--- src/rtl/sm83_regfile.sv ---
// SM83 register file with the 16-bit increment/decrement unit.
// Drives the address bus, data-bus source byte and flags.
module sm83_regfile #(
  parameter logic [15:0] PC_RESET = 16'h0000,
  parameter logic [15:0] SP_RESET = 16'hFFFE
) (
  input  logic        clk,
  input  logic        rst,
  input  logic        ce,
  input  logic [2:0]  s_ab,
  input  logic [3:0]  s_db,
  input  logic [3:0]  t_db,
  input  logic [7:0]  db_wdata,
  input  logic [1:0]  idu_mode,
  input  logic [1:0]  s_rr_wb,
  input  logic [2:0]  t_rr_wb,
  input  logic        wr_pc,
  input  logic        alu_carry,
  input  logic        flags_we,
  input  logic [3:0]  flags_in,
  output logic [15:0] addr,
  output logic [7:0]  db_out,
  output logic [3:0]  flags,
  output logic [7:0]  a_out,
  output logic [7:0]  spl_out,
  output logic [7:0]  sph_out,
  output logic [7:0]  pcl_out
);

  localparam logic [3:0] R_Z   = 4'd1;
  localparam logic [3:0] R_SPH = 4'd9;
  localparam logic [3:0] R_SPL = 4'd10;
  localparam logic [3:0] R_PCH = 4'd11;
  localparam logic [3:0] R_PCL = 4'd12;
  localparam logic [3:0] R_A   = 4'd13;
  localparam logic [3:0] R_NIL = 4'd14;
  localparam logic [3:0] R_F   = 4'd15;

  localparam logic [1:0] IDU_INC = 2'd0;
  localparam logic [1:0] IDU_DEC = 2'd1;
  localparam logic [1:0] IDU_ADJ = 2'd2;

  localparam logic [1:0] WB_IDU = 2'd1;
  localparam logic [1:0] WB_WZ  = 2'd2;

  // Indexed by the reg8 code; slots 0 (MEM) and 14 are never written.
  logic [7:0] r_q [16];
  logic [7:0] r_d [16];

  function automatic logic [3:0] hi_idx(input logic [2:0] sel);
    unique case (sel)
      3'd0:    return 4'd2;
      3'd1:    return 4'd3;
      3'd2:    return 4'd5;
      3'd3:    return 4'd7;
      3'd4:    return R_A;
      3'd5:    return R_SPH;
      default: return R_PCH;
    endcase
  endfunction

  // PCH_ZERO maps its low byte to slot 0, which always reads zero.
  function automatic logic [3:0] lo_idx(input logic [2:0] sel);
    unique case (sel)
      3'd0:    return R_Z;
      3'd1:    return 4'd4;
      3'd2:    return 4'd6;
      3'd3:    return 4'd8;
      3'd4:    return R_F;
      3'd5:    return R_SPL;
      3'd6:    return R_PCL;
      default: return 4'd0;
    endcase
  endfunction

  logic [15:0] idu;
  logic [7:0]  adj_hi;
  logic [15:0] rr_val;
  logic [3:0]  wb_hi;
  logic [3:0]  wb_lo;

  assign addr = {r_q[hi_idx(s_ab)], r_q[lo_idx(s_ab)]};

  always_comb begin
    adj_hi = addr[15:8];
    if (alu_carry && !r_q[R_Z][7]) begin
      adj_hi = addr[15:8] + 8'd1;
    end else if (!alu_carry && r_q[R_Z][7]) begin
      adj_hi = addr[15:8] - 8'd1;
    end
    unique case (idu_mode)
      IDU_INC: idu = addr + 16'd1;
      IDU_DEC: idu = addr - 16'd1;
      IDU_ADJ: idu = {adj_hi, addr[7:0]};
      default: idu = addr;
    endcase
  end

  assign rr_val = (s_rr_wb == WB_WZ) ? {r_q[2], r_q[1]} : idu;
  assign wb_hi  = hi_idx(t_rr_wb);
  assign wb_lo  = lo_idx(t_rr_wb);

  // Applied lowest priority first so later writes win per byte.
  always_comb begin
    for (int i = 0; i < 16; i++) r_d[i] = r_q[i];
    if (t_db == R_F) begin
      r_d[R_F] = {db_wdata[7:4], 4'h0};
    end else if (t_db != 4'd0 && t_db != R_NIL) begin
      r_d[t_db] = db_wdata;
    end
    if (flags_we) r_d[R_F] = {flags_in, 4'h0};
    if ((s_rr_wb == WB_IDU || s_rr_wb == WB_WZ) && t_rr_wb != 3'd7) begin
      r_d[wb_hi] = rr_val[15:8];
      if (idu_mode != IDU_ADJ) begin
        r_d[wb_lo] = (wb_lo == R_F) ? {rr_val[7:4], 4'h0} : rr_val[7:0];
      end
    end
    if (wr_pc) begin
      r_d[R_PCH] = idu[15:8];
      r_d[R_PCL] = idu[7:0];
    end
  end

  always_ff @(posedge clk) begin
    if (rst) begin
      for (int i = 0; i < 16; i++) r_q[i] <= 8'h00;
      r_q[R_SPH] <= SP_RESET[15:8];
      r_q[R_SPL] <= SP_RESET[7:0];
      r_q[R_PCH] <= PC_RESET[15:8];
      r_q[R_PCL] <= PC_RESET[7:0];
    end else if (ce) begin
      for (int i = 0; i < 16; i++) r_q[i] <= r_d[i];
    end
  end

  assign db_out  = r_q[s_db];
  assign flags   = r_q[R_F][7:4];
  assign a_out   = r_q[R_A];
  assign spl_out = r_q[R_SPL];
  assign sph_out = r_q[R_SPH];
  assign pcl_out = r_q[R_PCL];

endmodule

--- config.mk ---
export PLATFORM = asap7
export DESIGN_NAME = sm83_regfile
export DESIGN_NICKNAME = d
export VERILOG_FILES = /design/src/rtl/sm83_regfile.sv
export SDC_FILE = /design/constraint.sdc
export NUM_CORES = 1
export LEC_CHECK = 0
export BUFFER_PORTS_ARGS = -buffer_cell BUFx2_ASAP7_75t_R
export CORE_MARGIN = 1.2
export CORE_UTILIZATION = 45
export CORNER = BC
export DETAILED_ROUTE_END_ITERATION = 8
export PLACE_DENSITY = 0.71
export SLEW_MARGIN = 40
export SYNTH_ARGS = -nofsm -noshare
export SYNTH_HDL_FRONTEND = slang
export SYNTH_SLANG_ARGS = --single-unit
--- constraint.sdc ---
# times in ps, capacitances in fF
create_clock -name clk -period 1315 [get_ports clk]
set_input_delay 263 -clock clk [delete_from_list [all_inputs] [get_ports clk]]
set_output_delay 263 -clock clk [all_outputs]
set_load 2 [all_outputs]
# Yosys cells after proc, flatten, opt, wreduce, memory -nomap -nowiden
# Memories as Yosys holds them, arrays and structs flattened.
# Cells that the tools add are included.
# W data, S select, Z words.
classes:
  add_sub_neg: 4
  mul: 0
  n_div: 0
  magnitude_cmp: 6
  n_eq_ne: 21
  shift: 0
  muxes: 50
  bitwise: 23
  n_reduce_logical: 14
ops:
  columns: ["cell", "count"]
  rows:
  - ["$bwmux W128", 3]
  - ["$mux W128", 3]
  - ["$mux W8", 27]
  - ["$mux W120", 1]
  - ["$demux W8 S4", 3]
  - ["$pmux W4 S7", 2]
  - ["$pmux W16 S3", 1]
  - ["$pmux W4 S6", 2]
  - ["$mux W16", 2]
  - ["$or A1 B1 Y1", 20]
  - ["$eq A3 B3 Y1 const B", 6]
  - ["$add A16 B1 Y16 const B", 1]
  - ["$sub A16 B1 Y16 const B", 1]
  - ["$ge A5 B5 Y1 const B", 3]
  - ["$lt A5 B1 Y1 const B", 3]
  - ["$not A4 Y5", 3]
  - ["$eq A3 B2 Y1 const B", 4]
  - ["$add A8 B1 Y8 const B", 1]
  - ["$eq A4 B4 Y1 const B", 2]
  - ["$sub A8 B1 Y8 const B", 1]
  - ["$logic_and A1 B1 Y1", 7]
  - ["$eq A3 B1 Y1 const B", 2]
  - ["$logic_not A3 Y1", 2]
  - ["$mux W1", 5]
  - ["other kinds (10)", 13]
totals:
  ff_bits: 0
  latch_bits: 0
  mem_bits_rw: 128
  mem_bits_ro: 0
  n_memories: 1
memory_table:
  columns: ["memory", "words", "width", "read_ports", "rd_ports_with_merged_regs", "write_ports", "line", "text"]
  rows:
  - ["r_q", 16, 8, 19, 0, 16, "47", "logic [7:0] r_q [16];"]

# Longest topological paths before layout
# Gate-level depths: netlist of the first run.
logic_depth:
  word_depth: 15
  depth_mapped: 16
  mapped_depth_nobuf: 14

# Worst setup path after synthesis of the first run
# Ideal clock, no wire load.
synth_path:
  kind: "input to output"
  startpoint: "input s_ab[2]"
  endpoint: "output addr[6]"
  arrival_ps: 411.9
  required_time_ps: 1052.0
  setup_slack_ps: 640.1
  stages: 8
  path_buffers: 3
  path_cell_list: "BUFx6f -> BUFx4f -> AND2x4 -> OAI21x1 -> AO221x1 -> NAND2x1 -> BUFx2 -> INVx1"
synth_between:
  elab_chain_len: 3
  elab_cells_between_ends: 9
  cone_classes: "6 x eq/ne; 1 x mux; 1 x reduce/logical; 1 x memory"
synth_rtl:
  columns: ["item", "line", "text"]
  rows:
  - ["from (decl)", "10", "input logic [2:0] s_ab,"]
  - ["$eq A3 B3 Y1 (tied with other cells)", "64", "unique case (sel)"]
  - ["$pmux W4 S7 (*)", "64", null]
  - ["$mem_v2 Z16 W8 (*)", null, null]
  - ["to (decl)", "21", "output logic [15:0] addr,"]
# Mark *: on every way between the ends. The rest lies on a longest branch, timed or not.

# Worst setup path after layout of the first run
layout_path:
  startpoint: "input s_ab[0]"
  endpoint: "output addr[11]"
layout_between:
  elab_chain_len: 3
  elab_cells_between_ends: 8
  cone_classes: "5 x eq/ne; 1 x mux; 1 x reduce/logical; 1 x memory"
layout_rtl:
  columns: ["item", "line", "text"]
  rows:
  - ["$eq A3 B3 Y1 (tied with other cells)", "51", "unique case (sel)"]
  - ["$pmux W4 S6 (*)", "51", null]
  - ["$mem_v2 Z16 W8 (*)", null, null]
# Marked as above.

==> results of run 1 <==
-- per-stage QoR --
stage	total power, mW	hold WS, ps	utilization	instance area (um^2)
finish	0.401	38.5	0.468	178
global route	0.408	40.0	0.468	178
CTS	0.395	38.3	0.463	177
detailed placement	0.320	37.6	0.457	174
global placement	0.318	37.3	0.455	173
floorplan	0.291	36.2	-	174
-- logic make-up after synthesis --
kind of cell,after synthesis,synth area share
xor gates and xnor gates,26,0.0243
AOI/OAI and AO/OA,620,0.405
and+or+nand+nor,517,0.268
buffers and inverters,321,0.114
adders and majority gates,1,0.00117
DFF,112,0.187
-- cell usage after synthesis, types with 6 or more instances --
master | count | area (um^2)
AOI211x1 | 7 | 1.22
AO21x1 | 194 | 17.0
OR2x2 | 18 | 1.57
AO222x2 | 8 | 1.40
OAI22x1 | 15 | 2.19
INVx1 | 162 | 7.09
OA31x2 | 6 | 1.31
BUFx2 | 129 | 9.40
AND3x1 | 48 | 4.20
AOI221x1 | 6 | 1.22
OAI21x1 | 16 | 1.87
OA22x2 | 9 | 1.31
OA21x2 | 73 | 7.45
OR4x1 | 15 | 1.53
OA211x2 | 150 | 17.5
AOI22x1 | 11 | 1.60
BUFx3 | 7 | 0.612
AND2x2 | 49 | 4.29
AO221x1 | 29 | 4.23
DFFHQNx1 | 112 | 32.7
AO32x1 | 46 | 5.37
NOR2x1 | 88 | 7.70
XNOR2x2 | 19 | 3.05
BUFx4f | 8 | 0.933
AND4x1 | 16 | 1.63
BUFx6f | 6 | 0.875
OR3x1 | 75 | 6.56
AOI21x1 | 19 | 2.22
AO22x1 | 20 | 2.62
NAND2x1 | 190 | 16.6
-- final timing paths --
check,startpoint,endpoint,cells after the start
setup / recovery,s_ab[0],addr[11],8
hold / removal,r_q[8][5],r_q[8][5],1
setup reg to reg,r_q[1][0],r_q[7][0],13
hold reg to reg,r_q[8][5],r_q[8][5],1
-- report_power, final --
part / switching (mW) / total, mW / internal, mW
combinational: 0.101 / 0.176 / 0.0746
clock: 0.0568 / 0.0803 / 0.0235
sequential: 0.00798 / 0.145 / 0.137
-- critical path, stage by stage --
cell and delay [ps]:
BUFx2 10, BUFx3 49, INVx1 77, OA211x2 57, AOI211x1 11, OA22x2 34, INVx2 20, BUFx2 21
-- metal layers --
layer,global-route usage,wire [um],share of wire,vias up
M1,-,-,-,5642
M4,0.0674,1120,0.19,255
M5,0.0400,281,0.047,10
M2,0.326,1940,0.32,8635
M3,0.266,2680,0.44,1815
M7,0,0,0,-
M6,0,8,0.0013,0
-- final cells by class --
cell class | instances | area [um^2] | share of cell area
Inverter | 169 | 7.55 | 0.0424
Sequential cell | 112 | 32.7 | 0.183
Clock buffer | 9 | 0.919 | 0.00516
Clock inverter | 7 | 1.69 | 0.00949
Tap cell | 144 | 4.20 | 0.0236
Multi-Input combinational cell | 1164 | 122 | 0.684
Timing Repair Buffer | 106 | 9.35 | 0.0525
==> impl_results.md, run 1 <==
- Max VDD drop: 0.000827 V
- CTS clk-pin slew, worst paths: 27 ps
- FFs w/ async S/R, synth: 0
- Max FFs per register: 112
- Worst min-delay path class: register to register
- CTS Sinks: 112
- Commonest non-fill, non-tap cell in the layout: AO21x1
- First-pass GRT wire length: 8380 um
- Routed wire per std cell: 3.53 um
- Post-synth cell types: 50
- Crit path kind: input pin to output port
- FP Rows: 72
- WP data arrival: 582 ps
- Antenna Nets Post-Route: 0
- Clock Latency Late Sink: 57 ps
- Drt pass-1 iters: 5
- CTS root buf: BUFx4
- Largest registers: r_q x112
- Crit Path Max Fanout: 67
- Reg with most FFs: r_q
- Vias/cell: 9.56
- CTS Hold Bufs: 0
- CTS tree: built
- DRC violation count after routing: 0
- Leakage: 116 nW
- Area Overhead vs Synth: 2.18%
- Die W: 22.1 um
- Final Instance Count excl. Fillers: 1711
- Final setup violation count: 0
- Die H: 22.1 um
- # nets final: 1599
- Avg Cell Area, Syn: 0.109 um^2
- Synth Flop Type: DFFHQNx1
- Final GP Congestion: 0.691
- Status: complete, no violations
- Netlist Area Pre-Place: 174 um^2
- PwrDens: 2250 mW/mm^2
- Fillers: 2037
- PostCTS Resize Cnt: 0
- Ports: 96
- Critical Path Sink Type: output port
- Final worst slack: 470 ps
- Core area: 381 um^2
- Largest net degree at the start of global routing: 78
- Maximum clock rate: 1180 MHz
- R2r setup slk: 902 ps
- Synth Warn #: 1
- Minimum clock period: 845 ps
- Global route total overflow: 0
- Skew final: 6.27 ps
- Buffers on Ports: 95
- RSZ-0062 raised after global routing: false
- Initial Util: 0.458
- Vias in the first global route: 13400
- Vias: 16400
- Detailed Route WL: 6030 um
- Slew Limit Fails: 0
- Clock buffer depth: 2
- Tcrit/Tclk final: 0.643
- Cell total after placement: 1689
- Diode count: 0
- Share of layout cells above drive strength 1: 0.308
- Post-synth net total: 1634
- Fin Setup TNS: 0 ps
- Setup Fix Bufs, Post-CTS: 0
- Most frequent cells in the layout: AO21x1 (194), NAND2x1 (190), INVx1 (162)
- HPWL Detailed: 4480 um
- Worst-Margin Slew: 168 ps
- TritonCTS Buffers: 9
- Sequential area share after synthesis: 0.187
- Synth Register Bits: 112
- Die area: 488 um^2
- Worst EP required: 1052 ps
- Worst Setup Start Kind: input pin
- H-tree Lvls: 3
- Relative max-transition margin: 0.475
- Cells after synthesis: 1597
- Dpl ws: 461 ps
- Max-cap violations: 0
- Final hold viol count: 0
- Initial DRC Count: 605
- Total track usage: 0.143
Power figures use the tool's default switching activity.
==> inputs of run 2 (changes only) <==
==> constraint.sdc (replaced) <==
# times in ps, capacitances in fF
create_clock -name clk -period 790 [get_ports clk]
set_input_delay 158 -clock clk [delete_from_list [all_inputs] [get_ports clk]]
set_output_delay 158 -clock clk [all_outputs]
set_load 2 [all_outputs]
==> run 2 against run 1 <==
Clock skew is 0.17 ps higher. Via count is 1.8% higher. Power is 70% higher. Hold slack better by 2.0 ps. Register-to-register slack worse by 510 ps. Largest power group unchanged.
==> impl_results.md, run 2 (synthesis gave the netlist of run 1 again) <==
- Detailed Route WL: 6150 um (+1.9%)
- Critical Path Max Stage Delay: 54 ps (-23 ps)
- Status: complete, no violations
- Power after layout: 0.681 mW (+70%)
- Diode count: 0 (unchanged)
- Commonest non-fill, non-tap cell in the layout: AO21x1
- RSZ-0062 raised after global routing: false
- TritonCTS Buffers: 9 (unchanged)
- Cells along the critical path: BUFx2 -> BUFx3 -> NOR2x1 -> NAND2x1 -> OA21x2 -> OA22x2 -> INVx2 -> BUFx2
- DRC violation count after routing: 0 (unchanged)
- Drt pass-1 iters: 6 (+1)
- Setup Fix Bufs, Post-CTS: 0 (unchanged)
- Area Overhead vs Synth: 2.01%
- Die H: 22.1 um (unchanged)
- Worst Setup Start Kind: input pin
- Leakage: 115 nW (about the same)
- Wire length on M3: 2750 um (+2.8%)
- Final setup violation count: 0 (unchanged)
- Crit path kind: input pin to output port
- Final worst slack: 206 ps (-263 ps)
- Vias: 16700 (+1.8%)
- Clock Latency Late Sink: 58 ps (about the same)
- CTS Hold Bufs: 0 (unchanged)
- Initial DRC Count: 710 (+17%)
- Worst EP required: 632 ps (-420 ps)
- # nets final: 1601 (+0.13%)
- CTS root buf: BUFx4
- Ports: 96 (unchanged)
- WL M4: 1180 um (+5.2%)
- CTS Sinks: 112 (unchanged)
- Share of layout cells above drive strength 1: 0.308 (+0.000883)
- M2 WL: 1920 um (-1.0%)
- Largest registers: r_q x112
- Dpl ws: 174 ps (-286 ps)
- PwrDens: 3830 mW/mm^2 (+70%)
- CTS tree: built
- Tcrit/Tclk final: 0.739
- Fin Setup TNS: 0 ps (unchanged)
- CTS clk-pin slew, worst paths: 26 ps (about the same)
- Vias in the first global route: 13400 (+0.045%)
- Total track usage: 0.146 (+0.00335)
- Initial Util: 0.458 (unchanged)
- Max-cap violations: 0 (unchanged)
- R2r startpoint: r_q[1][0]
- Relative max-transition margin: 0.508 (+0.0330)
- Antenna Nets Post-Route: 0 (unchanged)
- WP buf/inv: 4 (-1)
- FP Rows: 72 (unchanged)
- Most frequent cells in the layout: AO21x1 (194), NAND2x1 (190), INVx1 (162)
- Reg with most FFs: r_q
- Max VDD drop: 0.00135 V (+63%)
- Routed wire per std cell: 3.59 um (+1.8%)
- Skew final: 6.45 ps (+0.174 ps)
- Global route total overflow: 0 (unchanged)
- Die area: 488 um^2 (unchanged)
- CP top delay family: buffers and inverters
- Minimum clock period: 584 ps
- Slew Limit Fails: 0 (unchanged)
- Crit-path slowest cell: BUFx3
- Launch point of the worst path: s_ab[0]
- Vias/cell: 9.72 (+1.7%)
- Final GP Congestion: 0.688 (-0.36%)
- PostCTS Resize Cnt: 0 (unchanged)
- Max FFs per register: 112 (unchanged)
- WP data arrival: 426 ps (-157 ps)
- Clock buffer depth: 2 (unchanged)
- Hold wc startpoint: r_q[8][5]
- Maximum clock rate: 1710 MHz
- Crit Path Max Fanout: 41 (-39%)
- HPWL Detailed: 4530 um (+1.2%)
- Critical Path Sink Type: output port
- Final hold viol count: 0 (unchanged)
- Most used cell, CP: BUFx2
- H-tree Lvls: 3 (unchanged)
- Core area: 381 um^2 (unchanged)
- Buffers on Ports: 95 (unchanged)
- Worst-Margin Slew: 157 ps (-10.6 ps)
- First-pass GRT wire length: 8570 um (+2.2%)
- Worst min-delay path class: register to register
- Die W: 22.1 um (unchanged)
- Largest net degree at the start of global routing: 78 (unchanged)
-- run 2: worst reg2reg max path: stages (launching register included) --
cell and delay, ps:
DFFHQNx1 71, AO21x1 24, AND3x1 22, AOI221x1 20, AND2x2 30, FAx1 39
OA21x2 25, AO21x1 22, OA21x2 21, XNOR2x2 27, NOR2x1 11, XNOR2x2 29
OA21x2 27, AO222x2 36
-- run 2: per-stage QoR --
step / cells / utilization / instance area, um^2 / hold WS (ps)
2_1_floorplan: 1597 / - / 174 / 36.2
3_3_place_gp: 1691 / 0.456 / 174 / 37.5
3_5_place_dp: 1691 / 0.456 / 174 / 38.6
4_1_cts: 1707 / 0.463 / 176 / 39.5
5_1_grt: 1713 / 0.467 / 178 / 41.4
6_report: 1713 / 0.467 / 178 / 40.5
-- run 2: final cells by class --
| cell class | instances | area, um^2 |
|---|---|---|
| inverter | 169 | 7.55 |
| fill | 2042 | 203 |
| sequential | 112 | 32.7 |
| multi-input combinational | 1164 | 122 |
| clock inverter | 4 | 0.846 |
| tap | 144 | 4.20 |
| timing repair buffer | 108 | 9.11 |
| clock buffer | 12 | 1.71 |
-- run 2: metal layers --
layer,GRT usage,part of all wire
M2,0.339,0.31
M3,0.272,0.45
M4,0.0604,0.19
M5,0.0444,0.047
M6,0,0
M7,0,0
-- run 2: power breakdown --
| part | internal, mW | switching, mW | leakage (nW) |
|---|---|---|---|
| Sequential | 0.228 | 0.0136 | 17.9 |
| Clock | 0.0612 | 0.0880 | 1.84 |
| Combinational | 0.123 | 0.168 | 95.8 |
| Total | 0.412 | 0.269 | 115 |
-- run 2: final timing paths --
path	cells after the start	endpoint	slack, ps
min	1	r_q[8][5]	41
min reg2reg	1	r_q[8][5]	41
max reg2reg	13	r_q[8][6]	387
max	8	addr[11]	206
==> inputs of run 3 (changes only) <==
--- a/config.mk
+++ b/config.mk
@@ -10,7 +10,7 @@
 export CORE_UTILIZATION = 45
 export CORNER = BC
 export DETAILED_ROUTE_END_ITERATION = 8
-export PLACE_DENSITY = 0.71
+export PLACE_DENSITY = 0.74
 export SLEW_MARGIN = 40
 export SYNTH_ARGS = -nofsm -noshare
 export SYNTH_HDL_FRONTEND = slang
==> constraint.sdc (replaced) <==
# times in ps, capacitances in fF
create_clock -name clk -period 530 [get_ports clk]
set_input_delay 106 -clock clk [delete_from_list [all_inputs] [get_ports clk]]
set_output_delay 106 -clock clk [all_outputs]
set_load 2 [all_outputs]
==> run 3 against run 2 <==
Critical path depth rose by 7. Largest cell class unchanged. Clock-buffer cell count rose by 1. Clock power rose by 56%. Die area did not move. Critical path type is now input pin to register. Critical endpoint is now r_q[15][6]. Worst setup slack got worse by 140 ps.
==> impl_results.md, run 3 (synthesis gave the netlist of run 1 again) <==
- Die H: 22.1 um (unchanged)
- Die W: 22.1 um (unchanged)
- Crit path kind: input pin to register
- Final setup violation count: 0 (unchanged)
- Setup Fix Bufs, Post-CTS: 0 (unchanged)
- Commonest non-fill, non-tap cell in the layout: AO21x1
- Fin Setup TNS: 0 ps (unchanged)
- TritonCTS Buffers: 9 (unchanged)
- PostCTS Resize Cnt: 0 (unchanged)
- Worst Setup Start Kind: input pin
- Vias: 16700 (+0.44%)
- Clock buffer depth: 2 (unchanged)
- Die area: 488 um^2 (unchanged)
- Hold wc startpoint: r_q[8][5]
- DRC violation count after routing: 0 (unchanged)
- Clock Latency Late Sink: 56 ps (about the same)
- CTS root buf: BUFx4
- Max VDD drop: 0.00248 V (+84%)
- # nets final: 1617 (+1.0%)
- WP data arrival: 514 ps (+88 ps)
- Detailed Route WL: 6090 um (-0.91%)
- First-pass GRT wire length: 8510 um (-0.60%)
- Leakage: 116 nW (+0.57%)
- Skew final: 6.28 ps (-0.166 ps)
- CTS clk-pin slew, worst paths: 25 ps (-2 ps)
- Drt pass-1 iters: 4 (-2)
- Slew Limit Fails: 0 (unchanged)
- Most frequent cells in the layout: AO21x1 (194), NAND2x1 (190), INVx1 (162)
- Wire length on M3: 2760 um (+0.44%)
- Buffers on Ports: 95 (unchanged)
- WL M4: 1220 um (+3.5%)
- PwrDens: 5750 mW/mm^2 (+50%)
- Relative max-transition margin: 0.359 (-0.149)
- Minimum clock period: 463 ps
- RSZ-0062 raised after global routing: false
- Tcrit/Tclk final: 0.873
- CTS Hold Bufs: 0 (unchanged)
- Core area: 381 um^2 (unchanged)
- Ports: 96 (unchanged)
- Global route total overflow: 0 (unchanged)
- Max FFs per register: 112 (unchanged)
- Maximum clock rate: 2160 MHz
- Area Overhead vs Synth: 2.27%
- FP Rows: 72 (unchanged)
- Final hold viol count: 0 (unchanged)
- Diode count: 0 (unchanged)
- Routed wire per std cell: 3.52 um (-1.8%)
- Crit Path Max Fanout: 25 (-39%)
- Max-cap violations: 0 (unchanged)
- Cell total after placement: 1713 (+1.3%)
- Status: complete, no violations
- Initial DRC Count: 636 (-10%)
- Largest registers: r_q x112
- Final GP Congestion: 0.711 (+3.4%)
- R2r startpoint: r_q[1][0]
- Final Instance Count excl. Fillers: 1729 (+0.93%)
- Initial Util: 0.458 (unchanged)
- Total track usage: 0.144 (-0.00185)
- Critical Path Sink Type: register
- CTS tree: built
- Launch point of the worst path: s_ab[1]
- Worst EP required: 581 ps (-51 ps)
- HPWL Detailed: 4570 um (+0.95%)
- Reg with most FFs: r_q
- Largest net degree at the start of global routing: 60 (-23%)
- Antenna Nets Post-Route: 0 (unchanged)
- Vias in the first global route: 13600 (+0.77%)
- Worst min-delay path class: register to register
- CTS Sinks: 112 (unchanged)
- Vias/cell: 9.68 (-0.49%)
- Share of layout cells above drive strength 1: 0.315 (+0.00698)
- Worst-Margin Slew: 205 ps (+47.7 ps)
- M2 WL: 1850 um (-3.6%)
- H-tree Lvls: 3 (unchanged)
## run 3: final timing paths
path	to	slack, ps	depth (start not counted)
max reg2reg	r_q[15][6]	138	13
min reg2reg	r_q[8][5]	40	1
min	r_q[8][5]	40	1
max	r_q[15][6]	67	15
## run 3: critical path: stages
cell,delay (ps)
BUFx2,26
INVx2,38
AND2x4,29
AO22x1,23
AO221x1,27
AND2x2,22
FAx1,40
OA21x2,24
AO21x1,22
OA21x2,21
XNOR2x2,27
NOR2x1,11
XNOR2x2,28
OA21x2,26
AO222x2,33
## run 3: final cells by class
class                   count  area, um^2
clock inverters             3       0.306
multi-input cells        1164         122
clock buffers              13        2.06
well taps                 144        4.20
inverters                 169        7.55
fillers                  2050         203
flip-flops and latches    112        32.7
repair buffers            124        9.75
## run 3: routing by layer
metal	up-vias	global-route usage	share of wire
M1	5680	-	-
M2	8638	0.327	0.30
M3	2126	0.277	0.45
M4	281	0.0646	0.20
M5	4	0.0360	0.040
M6	0	0	0.0015
M7	-	0	0
## run 3: through the flow
stage / power [mW] / utilization / instance area [um^2] / setup WS (ps) / hold WS, ps
after floorplan: 0.721 / - / 174 / 66.0 / 36.2
after global placement: 0.791 / 0.461 / 176 / 22.2 / 37.4
after detailed placement: 0.794 / 0.462 / 176 / 17.2 / 38.6
after CTS: 1.01 / 0.468 / 178 / 80.4 / 39.0
after global routing: 1.04 / 0.468 / 178 / 66.4 / 40.2
final: 1.02 / 0.468 / 178 / 67.4 / 39.8
## run 3: where the power goes
| group | leakage, nW | total, mW | switching (mW) | internal, mW |
|---|---|---|---|---|
| Combinational | 96.2 | 0.434 | 0.251 | 0.183 |
| Sequential | 17.9 | 0.359 | 0.0194 | 0.339 |
| Clock | 2.07 | 0.232 | 0.123 | 0.109 |
| Total | 116 | 1.02 | 0.393 | 0.631 |
